## src/rtl/fcs32_check_n.sv

```systemverilog
// Streaming Ethernet FCS checker, BYTES bytes per beat; a 4-byte holdback keeps the trailing FCS out of the CRC.
// Optional frame/bad-frame counters are compiled in with `define FCS32_STATS_EN.
module fcs32_check_n #(
   parameter int BYTES = 4,
   parameter int PIPE  = 0,
   parameter int MW    = (BYTES > 1) ? $clog2(BYTES) : 1
) (
   input  logic               pclk_i,
   input  logic               rst_i,
   input  logic [8*BYTES-1:0] dat_i,
   input  logic               val_i,
   input  logic               sof_i,
   input  logic               eof_i,
   input  logic [MW-1:0]      mod_i,
   output logic [31:0]        res_o,
   output logic [31:0]        exp_o,
   output logic [31:0]        obs_o,
   output logic               done_o,
   output logic               ok_o,
   output logic               err_o
`ifdef FCS32_STATS_EN
   ,
   input  logic               clr_i,
   output logic [15:0]        frm_cnt_o,
   output logic [15:0]        bad_cnt_o
`endif
);

   localparam int SW = 32 + 8*BYTES;
   localparam int OW = 3 + 32 + 32;

   typedef enum logic {IDLE, FRAME} state_t;

   function automatic logic [31:0] fcs32_8(input logic [31:0] c, input logic [7:0] b);
      logic [31:0] r;
      r = c ^ {24'd0, b};
      for (int k = 0; k < 8; k++)
         r = r[0] ? ((r >> 1) ^ 32'hEDB88320) : (r >> 1);
      return r;
   endfunction

   // Complemented CRC, byte-swapped so the first FCS byte on the wire lands in [31:24].
   function automatic logic [31:0] fcs32_brev(input logic [31:0] c);
      logic [31:0] f;
      f = ~c;
      return {f[7:0], f[15:8], f[23:16], f[31:24]};
   endfunction

   function automatic logic [15:0] sat16_add(input logic [15:0] a, input logic [3:0] b);
      logic [16:0] s;
      s = {1'b0, a} + {13'd0, b};
      return s[16] ? 16'hFFFF : s[15:0];
   endfunction

   state_t      state;
   logic [31:0] crc_q;
   logic [31:0] hb_q;
   logic [2:0]  hb_cnt_q;
   logic [15:0] len_q;

   int          nb_p0;
   int          hbc_p0;
   logic [SW-1:0] stream_p0;
   logic [31:0] crc_p0;
   logic [31:0] tail_p0;
   logic [2:0]  hb_nxt_p0;
   logic [15:0] len_p0;
   logic        runt_p0;
   logic        take_p0;

   logic        vld_p1;
   logic        err_p1;
   logic [31:0] obs_p1;

   logic        done_p2;
   logic        ok_p2;
   logic        err_p2;
   logic [31:0] exp_p2;
   logic [31:0] obs_p2;
   logic [OW-1:0] pk_p2;
   logic [OW-1:0] pk_out;

   // ---- stage 0: holdback + beat form one byte stream; all but its last 4 valid bytes enter the CRC
   always_comb begin
      nb_p0 = BYTES;
      if (eof_i && (mod_i != '0))
         nb_p0 = int'(mod_i);
      hbc_p0    = sof_i ? 0 : int'(hb_cnt_q);
      stream_p0 = {hb_q, dat_i};
      crc_p0    = sof_i ? 32'hFFFFFFFF : crc_q;
      for (int i = 0; i < BYTES; i++)
         if ((i + hbc_p0 >= 4) && (i < nb_p0))
            crc_p0 = fcs32_8(crc_p0, stream_p0[SW-1-8*i -: 8]);
      tail_p0   = 32'(stream_p0 >> (8*(BYTES - nb_p0)));
      hb_nxt_p0 = (hbc_p0 + nb_p0 > 4) ? 3'd4 : 3'(hbc_p0 + nb_p0);
      len_p0    = sat16_add(sof_i ? 16'd0 : len_q, 4'(nb_p0));
      runt_p0   = (len_p0 < 16'd5);
      take_p0   = val_i && (sof_i || (state == FRAME));
   end

   // ---- stage 1: frame state, running CRC, holdback
   always_ff @(posedge pclk_i or posedge rst_i) begin
      if (rst_i) begin
         state    <= IDLE;
         crc_q    <= 32'hFFFFFFFF;
         hb_cnt_q <= 3'd0;
         len_q    <= 16'd0;
         vld_p1   <= 1'b0;
         err_p1   <= 1'b0;
      end else begin
         vld_p1 <= 1'b0;
         err_p1 <= 1'b0;
         if (take_p0) begin
            crc_q    <= crc_p0;
            hb_cnt_q <= hb_nxt_p0;
            len_q    <= len_p0;
            // sof inside a frame aborts it; if the new beat is also eof the single pulse carries err
            if (eof_i) begin
               vld_p1 <= 1'b1;
               err_p1 <= (sof_i && (state == FRAME)) || runt_p0;
               state  <= IDLE;
            end else begin
               vld_p1 <= sof_i && (state == FRAME);
               err_p1 <= sof_i && (state == FRAME);
               state  <= FRAME;
            end
         end else if (val_i && eof_i) begin
            vld_p1 <= 1'b1;
            err_p1 <= 1'b1;
         end
      end
   end

   // After an eof beat the holdback holds exactly the received FCS, so it doubles as exp.
   always_ff @(posedge pclk_i) begin
      if (take_p0)
         hb_q <= tail_p0;
   end

   assign obs_p1 = fcs32_brev(crc_q);
   assign res_o  = crc_q;

   // ---- stage 2: compare and register results
   always_ff @(posedge pclk_i or posedge rst_i) begin
      if (rst_i) begin
         done_p2 <= 1'b0;
         ok_p2   <= 1'b0;
         err_p2  <= 1'b0;
         exp_p2  <= 32'd0;
         obs_p2  <= 32'd0;
      end else begin
         done_p2 <= vld_p1;
         if (vld_p1) begin
            exp_p2 <= hb_q;
            obs_p2 <= obs_p1;
            ok_p2  <= !err_p1 && (hb_q == obs_p1);
            err_p2 <= err_p1;
         end
      end
   end

   assign pk_p2 = {done_p2, ok_p2, err_p2, exp_p2, obs_p2};

   // ---- optional alignment stages
   generate
      if (PIPE == 0) begin : g_nopipe
         assign pk_out = pk_p2;
      end else begin : g_pipe
         logic [OW-1:0] pq [PIPE];
         always_ff @(posedge pclk_i or posedge rst_i) begin
            if (rst_i) begin
               for (int s = 0; s < PIPE; s++)
                  pq[s] <= '0;
            end else begin
               pq[0] <= pk_p2;
               for (int s = 1; s < PIPE; s++)
                  pq[s] <= pq[s-1];
            end
         end
         assign pk_out = pq[PIPE-1];
      end
   endgenerate

   assign {done_o, ok_o, err_o, exp_o, obs_o} = pk_out;

`ifdef FCS32_STATS_EN
   always_ff @(posedge pclk_i or posedge rst_i) begin
      if (rst_i) begin
         frm_cnt_o <= 16'd0;
         bad_cnt_o <= 16'd0;
      end else if (clr_i) begin
         frm_cnt_o <= 16'd0;
         bad_cnt_o <= 16'd0;
      end else if (done_o) begin
         frm_cnt_o <= sat16_add(frm_cnt_o, 4'd1);
         if (!ok_o)
            bad_cnt_o <= sat16_add(bad_cnt_o, 4'd1);
      end
   end
`endif

endmodule
```

## config.mk

```make
export PLATFORM = asap7
export DESIGN_NAME = fcs32_check_n
export DESIGN_NICKNAME = d
export VERILOG_FILES = /design/src/rtl/fcs32_check_n.sv
export SDC_FILE = /design/constraint.sdc
export NUM_CORES = 1
export LEC_CHECK = 0
export BUFFER_PORTS_ARGS = -buffer_cell BUFx2_ASAP7_75t_R
export CAP_MARGIN = 0
export CORE_MARGIN = 2.5
export CORE_UTILIZATION = 35
export CORNER = BC
export DETAILED_ROUTE_END_ITERATION = 10
export GPL_ROUTABILITY_DRIVEN = 0
export GPL_TIMING_DRIVEN = 0
export HOLD_SLACK_MARGIN = 3.0
export PLACE_DENSITY = 0.58
export SYNTH_ARGS = -nofsm -noshare
export SYNTH_HDL_FRONTEND = slang
export SYNTH_SLANG_ARGS = --single-unit
```

## constraint.sdc

```tcl
# times in ps, capacitances in fF
create_clock -name pclk_i -period 700 [get_ports pclk_i]
set_clock_uncertainty 10 [all_clocks]
set_input_delay 140 -clock pclk_i [delete_from_list [all_inputs] [get_ports pclk_i]]
set_output_delay 140 -clock pclk_i [all_outputs]
set_load 5 [all_outputs]
```

* Word level (Yosys, flattened, before mapping)
Cells that the tools add are included.
** Word-level totals
- Bits in registers :: 153
- Output and inout port bits :: 99
- Word-level logic and storage cells :: 128
- Bits of input ports :: 39
** Operators by class
- $lt $le $gt $ge :: 10
- Equal/unequal tests :: 1
- Reductions and logical operators :: 13
- Muxes and demuxes :: 48
- Bitwise logic cells :: 37
- Shift-type cells :: 1
- Add/subtract/negate cells :: 6
** Operators with widths (number)
- $mux W32 :: 37
- $not A13 Y14 :: 32
- $xor A32 B8 Y32 :: 4
- $shr A64 B32 Y32 :: 1
- $eq A32 B32 Y1 :: 1
- $gt A32 B4 Y1 const B :: 1
- $lt A1 B32 Y1 const A :: 1
- $mux W16 :: 2
- $not A32 Y32 :: 1
- $add A16 B3 Y17 :: 1
- $lt A16 B3 Y1 const B :: 1
- $ge A4 B3 Y1 const B :: 3
- $logic_and A1 B1 Y1 :: 9
- $mux W3 :: 3
- $add A2 B3 Y4 const A :: 2
- $lt A2 B3 Y1 const A :: 2
- $mux W1 :: 6
- $add A1 B3 Y4 const A :: 1
- $add A3 B3 Y4 :: 1
- $sub A3 B3 Y4 const A :: 1
- $ge A3 B3 Y1 const B :: 1
- $lt A1 B3 Y1 const A :: 1
- $logic_or A1 B1 Y1 :: 2
- $reduce_bool A2 Y1 :: 1
- $logic_not A1 Y1 :: 1

* Depth between registers and ports, before layout
Gate-level depths: netlist of run 1.
- Depth in word-level cells :: 73
- Gate-level depth with buffers :: 24
- Mapped depth without buffers :: 17

* Worst setup path after synthesis of run 1
OpenSTA, ideal clock, no wires.
- Path type :: input to register
- From :: input sof_i
- To :: register len_q[0]
- Stages :: 24
- Library setup time :: 14.7 ps
- Buffers on the path :: 10
- Arrival time :: 701.7 ps
- Setup slack :: -26.4 ps
- Cell sequence :: BUFx6f -> BUFx4f -> BUFx2 -> BUFx2 -> BUFx2 -> BUFx2 -> BUFx2 -> BUFx2 -> BUFx2 -> OR2x2 -> FAx1 -> OA21x2 -> NAND2x1 -> OR3x1 -> OR2x2 -> OR4x1 -> OR3x1 -> OR3x1 -> OR4x1 -> OR2x2 -> BUFx2 -> AO21x1 -> AO32x1 -> INVx1
** Between the ends
- Word-level cells in the longest chain between the ends :: 3
- Elaborated cells on any way between the ends :: 5
- Those cells by class :: 1 x add/sub; 2 x mux; 2 x reduce/logical
** RTL lines
- start, declared :: line 12 : input logic sof_i,
- $mux W16 :: line 96 : len_p0 = sat16_add(sof_i ? 16'd0 : len_q, 4'(nb_p0));
- $add A16 B3 Y17 :: line 51 : s = {1'b0, a} + {13'd0, b};
- $mux W16 :: line 52 : return s[16] ? 16'hFFFF : s[15:0];
- end signal, assigned :: line 116 : len_q <= len_p0;
- end, declared :: line 59 : logic [15:0] len_q;
Parallel ways exist; a longest one is shown, timed or not.
A chain may end at the register's enable or synchronous reset.

* Final worst setup path of run 1
Ends and elaborated chain as after synthesis.

==> results of run 1 <==
-- worst max path at each step --
| stage | start | endpoint | slack (ps) | depth (start not counted) |
|---|---|---|---|---|
| floorplan | sof_i | len_q[0]$_DFFE_PP0P_ | 3 | 24 |
| global placement | sof_i | len_q[0]$_DFFE_PP0P_ | -68 | 24 |
| detailed placement | sof_i | len_q[0]$_DFFE_PP0P_ | -68 | 24 |
| CTS | sof_i | len_q[0]$_DFFE_PP0P_ | 21 | 23 |
| global route | sof_i | len_q[0]$_DFFE_PP0P_ | 7 | 22 |
| finish | sof_i | len_q[0]$_DFFE_PP0P_ | 17 | 22 |
-- layout by cell type, fill, tap and decap left out, drive strengths merged, types with 80 or more instances in the layout --
cell type and n:
BUF 287, XNOR2 216, AO21 205, INV 166, DFFASRHQN 121, TIEHI 121, OA21 104, NAND2 101
AND2 100, OR3 82, AND3 80
-- kinds of logic (layout without fill, tap and decap cells) --
kind of cell | Yosys count | count (layout) | synth area share
compound gates | 544 | 544 | 0.260
simple gates | 542 | 542 | 0.222
buf+inv | 291 | 457 | 0.0756
xor+xnor | 287 | 287 | 0.200
flops | 153 | 153 | 0.240
fa+ha+maj | 2 | 2 | 0.00177
other cells | 1 | 121 | 0.000190
-- critical path, delay by kind of cell --
kind | cells | cell delay [ps]
AOI/OAI and AO/OA | 3 | 66
and+or+nand+nor | 9 | 246
buffers and inverters | 9 | 209
adders and majority gates | 1 | 22
-- layer usage --
layer  up-vias  track usage
M5           0       0.0211
M7           -            0
M1        6699            -
M6           0            0
M4         186       0.0403
M2       11280        0.238
M3        1776        0.196
-- final cells by class --
type | count | area [um^2] | share of cell area
Tap cell | 236 | 6.88 | 0.0264
Clock inverter | 13 | 2.32 | 0.00888
Timing Repair Buffer | 136 | 10.4 | 0.0399
Buffer | 132 | 10.5 | 0.0402
Multi-Input combinational cell | 1375 | 158 | 0.604
Tie cell | 121 | 5.29 | 0.0203
Sequential cell | 153 | 55.2 | 0.211
Clock buffer | 19 | 5.77 | 0.0221
Inverter | 157 | 6.91 | 0.0265
-- flip-flops by register name, indices dropped and copies added, names as in the netlist --
register and count:
vld_p1 1, obs_o 32, len_q 16, hb_cnt_q 3
err_o 1, ok_o 1, err_p1 1, exp_o 32
done_o 1, res_o 32, state 1, hb_q 32
-- through the flow --
step           cells   util  area, um^2
3_5_place_dp    2312  0.390         253
5_1_grt         2342  0.402         261
4_1_cts         2343  0.402         261
3_3_place_gp    2310  0.389         252
2_1_floorplan   1940      -         236
6_report        2342  0.402         261
-- report_power, final --
part           switching [mW]  internal, mW  leakage [nW]
registers               0.107         0.448          19.1
clock network           0.176         0.254          7.05
logic                    2.02          2.68           137
-- what timing repair did --
item	CTS	global route
hold buffers	0	0
endpoints found under the setup margin	4	1
endpoints found under the hold margin	0	0
gates cloned	0	0
gates resized for setup	1	0
==> run metrics, run 1 <==
r2r endpoint res_o[20]$_DFFE_PP1P_; antenna cell count 0; clock sinks 153; crit-path cells BUFx6f, BUFx4f, BUFx3, BUFx4f, BUFx2, BUFx3, BUFx3, OR2x2, FAx1, OA21x2, NAND2x1, OR3x1, OR2x2, OR4x1, OR3x1, OR3x2, OR4x1, OR2x2, BUFx2, AO21x1, AO32x1, INVx1; mapped cell area 230 um^2; via count 19941; vias in the first global route 16369; Worst setup EP type flop; Peak VDD IR 6820 uV; number of DRC markers in iteration 0 564; crit-path max cell delay 38 ps; crit path max fanout 28; WP data arrival 716 ps; fraction of layout cells with a size suffix above 1 0.439; Slew @ Worst Pin 125 ps; outcome finished clean; Yosys top cell by area DFFASRHQNx1; TritonRoute pass-1 iters 8; area grow syn2layout 13.3%; HP Class reg2reg; post-route ant nets 0; Synth Flop Type DFFASRHQNx1; pwr dens 21800 nW/um^2; ranking of synthesized cells by area DFFASRHQNx1, XNOR2x2, AO21x1, XOR2x2, OA21x2; HPWL after DPL 6620 um; FMAX 1460 MHz; Post-Route WL 8270 um; CTS tree done; Clock Root Buffer BUFx8; FF+latch count, synth 153; clock buffer depth 2; effective utilization at floorplan 0.355; slew margin rel. 0.608; core area 650 um^2; M3 wire length 3780 um; TNS Setup 0 ps; P_leak 164 nW; Worst R2R Setup Slack 78 ps; post-CTS setup buffer count 0; Worst-path clk slew 12 ps; max cap viols 0; Slew Viols, Final 0; fin crit period 683 ps; Chip Width 30.7 um; Reg-to-Reg Start hb_cnt_q[2]$_DFFE_PP0P_; Synth Area per Inst 0.127 um^2; Hold Crit Depth 1; # DRC 0; Slowest-stage cell, CP OR4x1; period utilization 0.976; die area 940 um^2; Tot Pwr 5.69 mW; yosys warns 1; worst hold path startpoint len_q[9]$_DFFE_PP0P_; final worst slack 16.9 ps; smallest hold slack 33.9 ps; Crit path required time 733 ps; pre-CTS setup slack -67.9 ps; Startpoint Class input pin; post-layout net count 2134; synth cell count leaders XNOR2x2, AO21x1, INVx1; Mapped Cells 1820; RSZ-0062 raised after global routing no; grt ovf 0; post-synthesis sequential area ratio 0.240; highest metal layer with signal wires M5; Total GRT Usage 0.101; layout filler cell count 3294; row cnt 94; R2R cell count 18; most instantiated library cell after synthesis XNOR2x2; Port Buf Inserts 134; M2 Wirelength 3050 um; setup violators final 0; routed len/inst 3.53 um; share of the synthesized area in the top cell type 0.199; I/O Pins 138; Chip Height 30.7 um; Clock Latency Late Sink 63 ps; Hold Vio Cnt, Final 0; global-route wire length before repair 11300 um; Via-to-Cell Ratio 8.51; Async SR Flop Fraction 0.791; WL M4 1160 um; Hold Path Sink len_q[9]$_DFFE_PP0P_; largest net degree at the start of global routing 43; Synth cell types 49; H-tree Lvls 4; Setup Crit Path Kind in2reg; CTS buffer count 17
(Power assumes the default switching activity.)
==> inputs of run 2 (changes only) <==
--- a/config.mk
+++ b/config.mk
@@ -5,6 +5,7 @@
 export SDC_FILE = /design/constraint.sdc
 export NUM_CORES = 1
 export LEC_CHECK = 0
+export ABC_AREA = 1
 export BUFFER_PORTS_ARGS = -buffer_cell BUFx2_ASAP7_75t_R
 export CAP_MARGIN = 0
 export CORE_MARGIN = 2.5
@@ -15,6 +16,8 @@
 export GPL_TIMING_DRIVEN = 0
 export HOLD_SLACK_MARGIN = 3.0
 export PLACE_DENSITY = 0.58
+export SETUP_SLACK_MARGIN = 10.0
 export SYNTH_ARGS = -nofsm -noshare
 export SYNTH_HDL_FRONTEND = slang
 export SYNTH_SLANG_ARGS = --single-unit
+export TNS_END_PERCENT = 5
==> run metrics, run 2 <==
outcome finished clean; synth cell count leaders NOR2x1, AO21x1, INVx1; largest net degree at the start of global routing 46 (+7.0%); post-placement cell count 2543 (+10%); area grow syn2layout 12.8%; slew margin rel. 0.623 (+0.0143); Setup Crit Path Kind in2reg; post-synthesis sequential area ratio 0.225 (-0.0150); crit path max fanout 10 (-64%); Chip Height 31.5 um (+2.7%); Total GRT Usage 0.0973 (-0.00416); Synth Area per Inst 0.120 um^2 (-4.9%); CTS buffer count 17 (unchanged); most frequent cells in the layout NOR2x1, AO21x1, INVx1, BUFx2, OAI21x1; pre-CTS setup slack -16.4 ps (+51.5 ps); WP data arrival 712 ps (-4 ps); HPWL after DPL 6870 um (+3.8%); Slew @ Worst Pin 121 ps (-4.56 ps); final instance area 277 um^2 (+6.2%); final worst slack 33.4 ps (+16.5 ps); period utilization 0.952 (-0.0236); post-layout net count 2360 (+11%); core area 693 um^2 (+6.7%); Chip Width 31.5 um (+2.7%); cts hold-fix bufs 0 (unchanged); routed len/inst 3.21 um (-9.0%); WL M4 923 um (-21%); post-route ant nets 0 (unchanged); M3 wire length 3980 um (+5.1%); most instantiated library cell after synthesis NOR2x1; P_leak 159 nW (-3.0%); Hold Vio Cnt, Final 0 (unchanged); effective utilization at floorplan 0.355 (about the same); RSZ-0062 raised after global routing no; post-CTS setup buffer count 0 (unchanged); I/O Pins 138 (unchanged); CTS tree done; yosys warns 1 (unchanged); Yosys top cell by area DFFASRHQNx1; die area 992 um^2 (+5.6%); H-tree Lvls 4 (unchanged); Port Buf Inserts 136 (+1.5%); Via-to-Cell Ratio 7.81 (-8.3%); fin crit period 667 ps (-16.5 ps); post-synthesis compound-gate area fraction 0.321 (+0.0610); smallest hold slack 30.2 ps (-3.75 ps); # DRC 0 (unchanged); Worst-path clk slew 11 ps (about the same); Async SR Flop Fraction 0.791 (unchanged); Mapped Cells 2042 (+12%); Synth Flop Type DFFASRHQNx1; Synth cell types 46 (-6.1%); Slew Viols, Final 0 (unchanged); pwr dens 16200 nW/um^2 (-26%); FF+latch count, synth 153 (unchanged); ranking of synthesized cells by area DFFASRHQNx1, XOR2x2, OAI21x1, NOR2x1, AO21x1; Worst setup EP type flop; cts repair resizes 0 (-1); clock buffer depth 2 (unchanged); share of the synthesized area in the top cell type 0.187 (-0.0124); clock sinks 153 (unchanged); grt ovf 0 (unchanged); TritonRoute pass-1 iters 4 (-4); HP Class reg2reg; Post-Route WL 8270 um (about the same); Final Non-Filler Cells 2575 (+9.9%); vias in the first global route 17411 (+6.4%); M2 Wirelength 3050 um (+0.30%); max cap viols 0 (unchanged); Crit path required time 745 ps (+12 ps); area share of fa/ha/maj cells after synthesis 0.00166 (-0.000111); antenna cell count 0 (unchanged); post-layout util 0.400 (-0.00166); post-synthesis simple-gate area fraction 0.225 (+0.00291); post-synthesis xor/xnor area fraction 0.142 (-0.0581); mapped cell area 246 um^2 (+6.7%); Startpoint Class input pin; Post-DP Area 269 um^2 (+6.2%); global-route wire length before repair 11600 um (+2.2%); Clock Root Buffer BUFx8; number of DRC markers in iteration 0 313 (-45%); fraction of layout cells with a size suffix above 1 0.279 (-0.160); row cnt 97 (+3.2%); via count 20103 (+0.81%); highest metal layer with signal wires M5; commonest non-fill, non-tap cell in the layout NOR2x1; setup violators final 0 (unchanged); Peak VDD IR 5720 uV (-16%); FMAX 1500 MHz (+2.5%); Clock Latency Late Sink 79 ps (+15 ps); combinational family with the most area after synthesis compound AO/OA/AOI/OAI gates
## run 2: layer usage
metal | global-route usage | up-vias
M1 | - | 7122
M2 | 0.219 | 11345
M3 | 0.195 | 1442
M4 | 0.0314 | 194
M5 | 0.0274 | 0
M6 | 0 | 0
M7 | 0 | -
## run 2: power by group
group / total (mW) / internal (mW) / leakage (nW) / switching (mW)
registers: 0.535 / 0.446 / 18.7 / 0.0881
logic: 3.51 / 1.60 / 133 / 1.91
clock network: 0.441 / 0.265 / 7.12 / 0.176
## run 2: kinds of logic after synthesis
kind of cell,count (synthesis)
AOI/OAI and AO/OA,734
and+or+nand+nor,578
buffers and inverters,357
xor gates and xnor gates,217
DFF,153
adders and majority gates,2
other,1
## run 2: path summary, 6_finish.rpt
| check | from | endpoint | slack, ps | cells after the start |
|---|---|---|---|---|
| worst max register to register | res_o[1]$_DFFE_PP1P_ | res_o[4]$_DFFE_PP1P_ | 55 | 25 |
| worst max-delay path | sof_i | res_o[4]$_DFFE_PP1P_ | 33 | 25 |
| worst min register to register | len_q[6]$_DFFE_PP0P_ | len_q[6]$_DFFE_PP0P_ | 30 | 1 |
| worst min-delay path | len_q[6]$_DFFE_PP0P_ | len_q[6]$_DFFE_PP0P_ | 30 | 1 |
| min in group asynchronous | rst_i | obs_o[27]$_DFFE_PP0P_ | 75 | 2 |
| max in group asynchronous | rst_i | res_o[5]$_DFFE_PP1P_ | 480 | 3 |
## run 2: critical path, cell delays in order
cell	delay, ps
BUFx2	20
BUFx12f	19
NOR2x1	15
INVx1	29
NAND2x1	24
OA211x2	36
BUFx2	23
INVx1	41
AND2x2	23
OAI21x1	10
NAND2x2	31
INVx3	25
NAND2x1	19
AOI21x1	16
NOR2x1	11
AOI21x1	9
AOI21x1	16
XOR2x2	35
INVx1	30
OAI21x1	14
NAND2x1	23
XOR2x1	32
XOR2x1	22
NOR2x1	11
OAI21x1	10
## run 2: layout make-up
cell class | instances | area (um^2)
clock inverter | 13 | 2.70
inverter | 239 | 10.7
tie | 121 | 5.29
buffer | 118 | 10.2
clock buffer | 19 | 5.92
timing repair buffer | 138 | 10.6
multi-input combinational | 1531 | 170
fill | 3439 | 416
sequential | 153 | 55.2
tap | 243 | 7.09
## run 2: per-stage QoR
stage	power, mW	setup TNS, ps
CTS	4.46	0
floorplan	3.54	0
global route	4.60	0
detailed placement	4.02	-96.1
finish	4.48	0
global placement	4.00	-74.9
==> inputs of run 3 (changes only) <==
--- a/config.mk
+++ b/config.mk
@@ -9,13 +9,13 @@
 export BUFFER_PORTS_ARGS = -buffer_cell BUFx2_ASAP7_75t_R
 export CAP_MARGIN = 0
 export CORE_MARGIN = 2.5
-export CORE_UTILIZATION = 35
+export CORE_UTILIZATION = 56
 export CORNER = BC
 export DETAILED_ROUTE_END_ITERATION = 10
 export GPL_ROUTABILITY_DRIVEN = 0
 export GPL_TIMING_DRIVEN = 0
 export HOLD_SLACK_MARGIN = 3.0
-export PLACE_DENSITY = 0.58
+export PLACE_DENSITY = 0.83
 export SETUP_SLACK_MARGIN = 10.0
 export SYNTH_ARGS = -nofsm -noshare
 export SYNTH_HDL_FRONTEND = slang
--- a/constraint.sdc
+++ b/constraint.sdc
@@ -3,4 +3,4 @@
 set_clock_uncertainty 10 [all_clocks]
 set_input_delay 140 -clock pclk_i [delete_from_list [all_inputs] [get_ports pclk_i]]
 set_output_delay 140 -clock pclk_i [all_outputs]
-set_load 5 [all_outputs]
+set_load 1 [all_outputs]
==> run metrics, run 3 (synthesized netlist as in run 2, its figures left out) <==
Slew @ Worst Pin 136 ps (+14.8 ps); vias in the first global route 17871 (+2.6%); antenna cell count 0 (unchanged); routed len/inst 2.96 um (-7.8%); Via-to-Cell Ratio 8.11 (+3.9%); final worst slack 37.9 ps (+4.48 ps); outcome finished clean; Slew Viols, Final 0 (unchanged); post-layout net count 2360 (unchanged); number of DRC markers in iteration 0 434 (+39%); pwr dens 15500 nW/um^2 (-4.1%); post-CTS setup buffer count 0 (unchanged); fraction of layout cells with a size suffix above 1 0.279 (unchanged); Crit path required time 739 ps (-6 ps); pre-CTS setup slack -16.3 ps (+0.0610 ps); M2 Wirelength 2240 um (-27%); period utilization 0.946 (-0.00640); Worst setup EP type flop; Clock Root Buffer BUFx4; die area 673 um^2 (-32%); Startpoint Class input pin; Port Buf Inserts 136 (unchanged); HP Class reg2reg; max cap viols 0 (unchanged); Clock Latency Late Sink 70 ps (-8 ps); grt ovf 0 (unchanged); area grow syn2layout 10.9%; setup violators final 0 (unchanged); CTS buffer count 17 (unchanged); final instance area 273 um^2 (-1.7%); M3 wire length 3500 um (-12%); HPWL after DPL 6130 um (-11%); via count 20144 (+0.20%); clock buffer depth 2 (unchanged); commonest non-fill, non-tap cell in the layout NOR2x1; TNS Setup 0 ps (unchanged); H-tree Lvls 4 (unchanged); Worst R2R Setup Slack 71 ps (+15 ps); Buf/Inv on CP 2 (-5); most frequent cells in the layout NOR2x1, AO21x1, INVx1, BUFx2, OAI21x1; # DRC 0 (unchanged); Hold Vio Cnt, Final 0 (unchanged); cts hold-fix bufs 0 (unchanged); Chip Height 25.9 um (-18%); WP data arrival 701 ps (-10 ps); slew margin rel. 0.576 (-0.0464); Tot Pwr 4.22 mW (-5.8%); effective utilization at floorplan 0.573 (+0.218); largest net degree at the start of global routing 45 (-2.2%); fin crit period 662 ps (-4.48 ps); P_leak 156 nW (-1.4%); RSZ-0062 raised after global routing no; core area 429 um^2 (-38%); Post-DP Area 266 um^2 (-0.99%); Setup Crit Path Kind in2reg; crit-path max cell delay 46 ps (+5 ps); Crit path max-delay family XOR/XNOR gates; Worst-path clk slew 14 ps (+3 ps); WL M4 1260 um (+37%); crit path max fanout 10 (unchanged); cts repair resizes 0 (unchanged); post-route ant nets 0 (unchanged); global-route wire length before repair 10700 um (-7.8%); Worst path most repeated cell OAI21x1; Post-Route WL 7350 um (-11%); row cnt 76 (-22%); Chip Width 25.9 um (-18%); Peak VDD IR 5240 uV (-8.5%); crit-path cells BUFx2, INVx6, AOI21x1, NOR2x2, XOR2x2, XOR2x1, OAI21x1, AOI21x1, XOR2x2, XOR2x2, NOR2x1, OAI21x1, NAND3x2, NAND2x2, XOR2x1, NOR2x2, OAI21x1, OAI21x1, NAND2x1, NAND2x1, NAND2x1, XOR2x2, OAI21x1, OAI21x1; CTS tree done; Slowest-stage cell, CP XOR2x2; Total GRT Usage 0.128 (+0.0311); TritonRoute pass-1 iters 4 (unchanged); FMAX 1510 MHz (+0.68%); I/O Pins 138 (unchanged); clock sinks 153 (unchanged)
## run 3: changes by cell type in the layout (fill, tap and decap cells not counted), sizes merged
cell  change
BUF       -1
INV       +1
## run 3: final timing paths
kind	from	endpoint	depth (start not counted)
setup / recovery	sof_i	res_o[7]$_DFFE_PP1P_	24
max in group asynchronous	rst_i	res_o[25]$_DFFE_PP1P_	3
hold / removal	res_o[11]$_DFFE_PP1P_	res_o[11]$_DFFE_PP1P_	1
hold reg to reg	res_o[11]$_DFFE_PP1P_	res_o[11]$_DFFE_PP1P_	1
setup reg to reg	res_o[1]$_DFFE_PP1P_	res_o[4]$_DFFE_PP1P_	25
min in group asynchronous	rst_i	exp_o[30]$_DFFE_PP0P_	2
## run 3: cell type report
class,count,area (um^2)
timing repair buffer,138,10.6
multi-input combinational,1531,170
tie,121,5.29
sequential,153,55.2
buffer,118,10.2
tap,152,4.43
fill,2159,156
clock inverter,14,2.89
inverter,239,10.7
clock buffer,18,3.60
## run 3: per-layer routing
metal	vias to the layer above	track usage	share of wire
M1	7124	-	-
M2	10781	0.277	0.30
M3	1956	0.257	0.48
M4	274	0.0535	0.17
M5	9	0.0388	0.047
M6	0	0	0.00041
M7	-	0	0
## run 3: metrics by stage
stage / hold WS [ps] / utilization / cells
2_1_floorplan: 27.3 / - / 2162
3_3_place_gp: 29.3 / 0.619 / 2450
3_5_place_dp: 29.4 / 0.620 / 2452
4_1_cts: 29.7 / 0.636 / 2484
5_1_grt: 31.1 / 0.636 / 2484
6_report: 29.7 / 0.636 / 2484
## run 3: power breakdown
group	switching [mW]	internal, mW	leakage, nW
Clock	0.162	0.165	4.88
Sequential	0.0867	0.446	18.7
Combinational	1.77	1.60	133
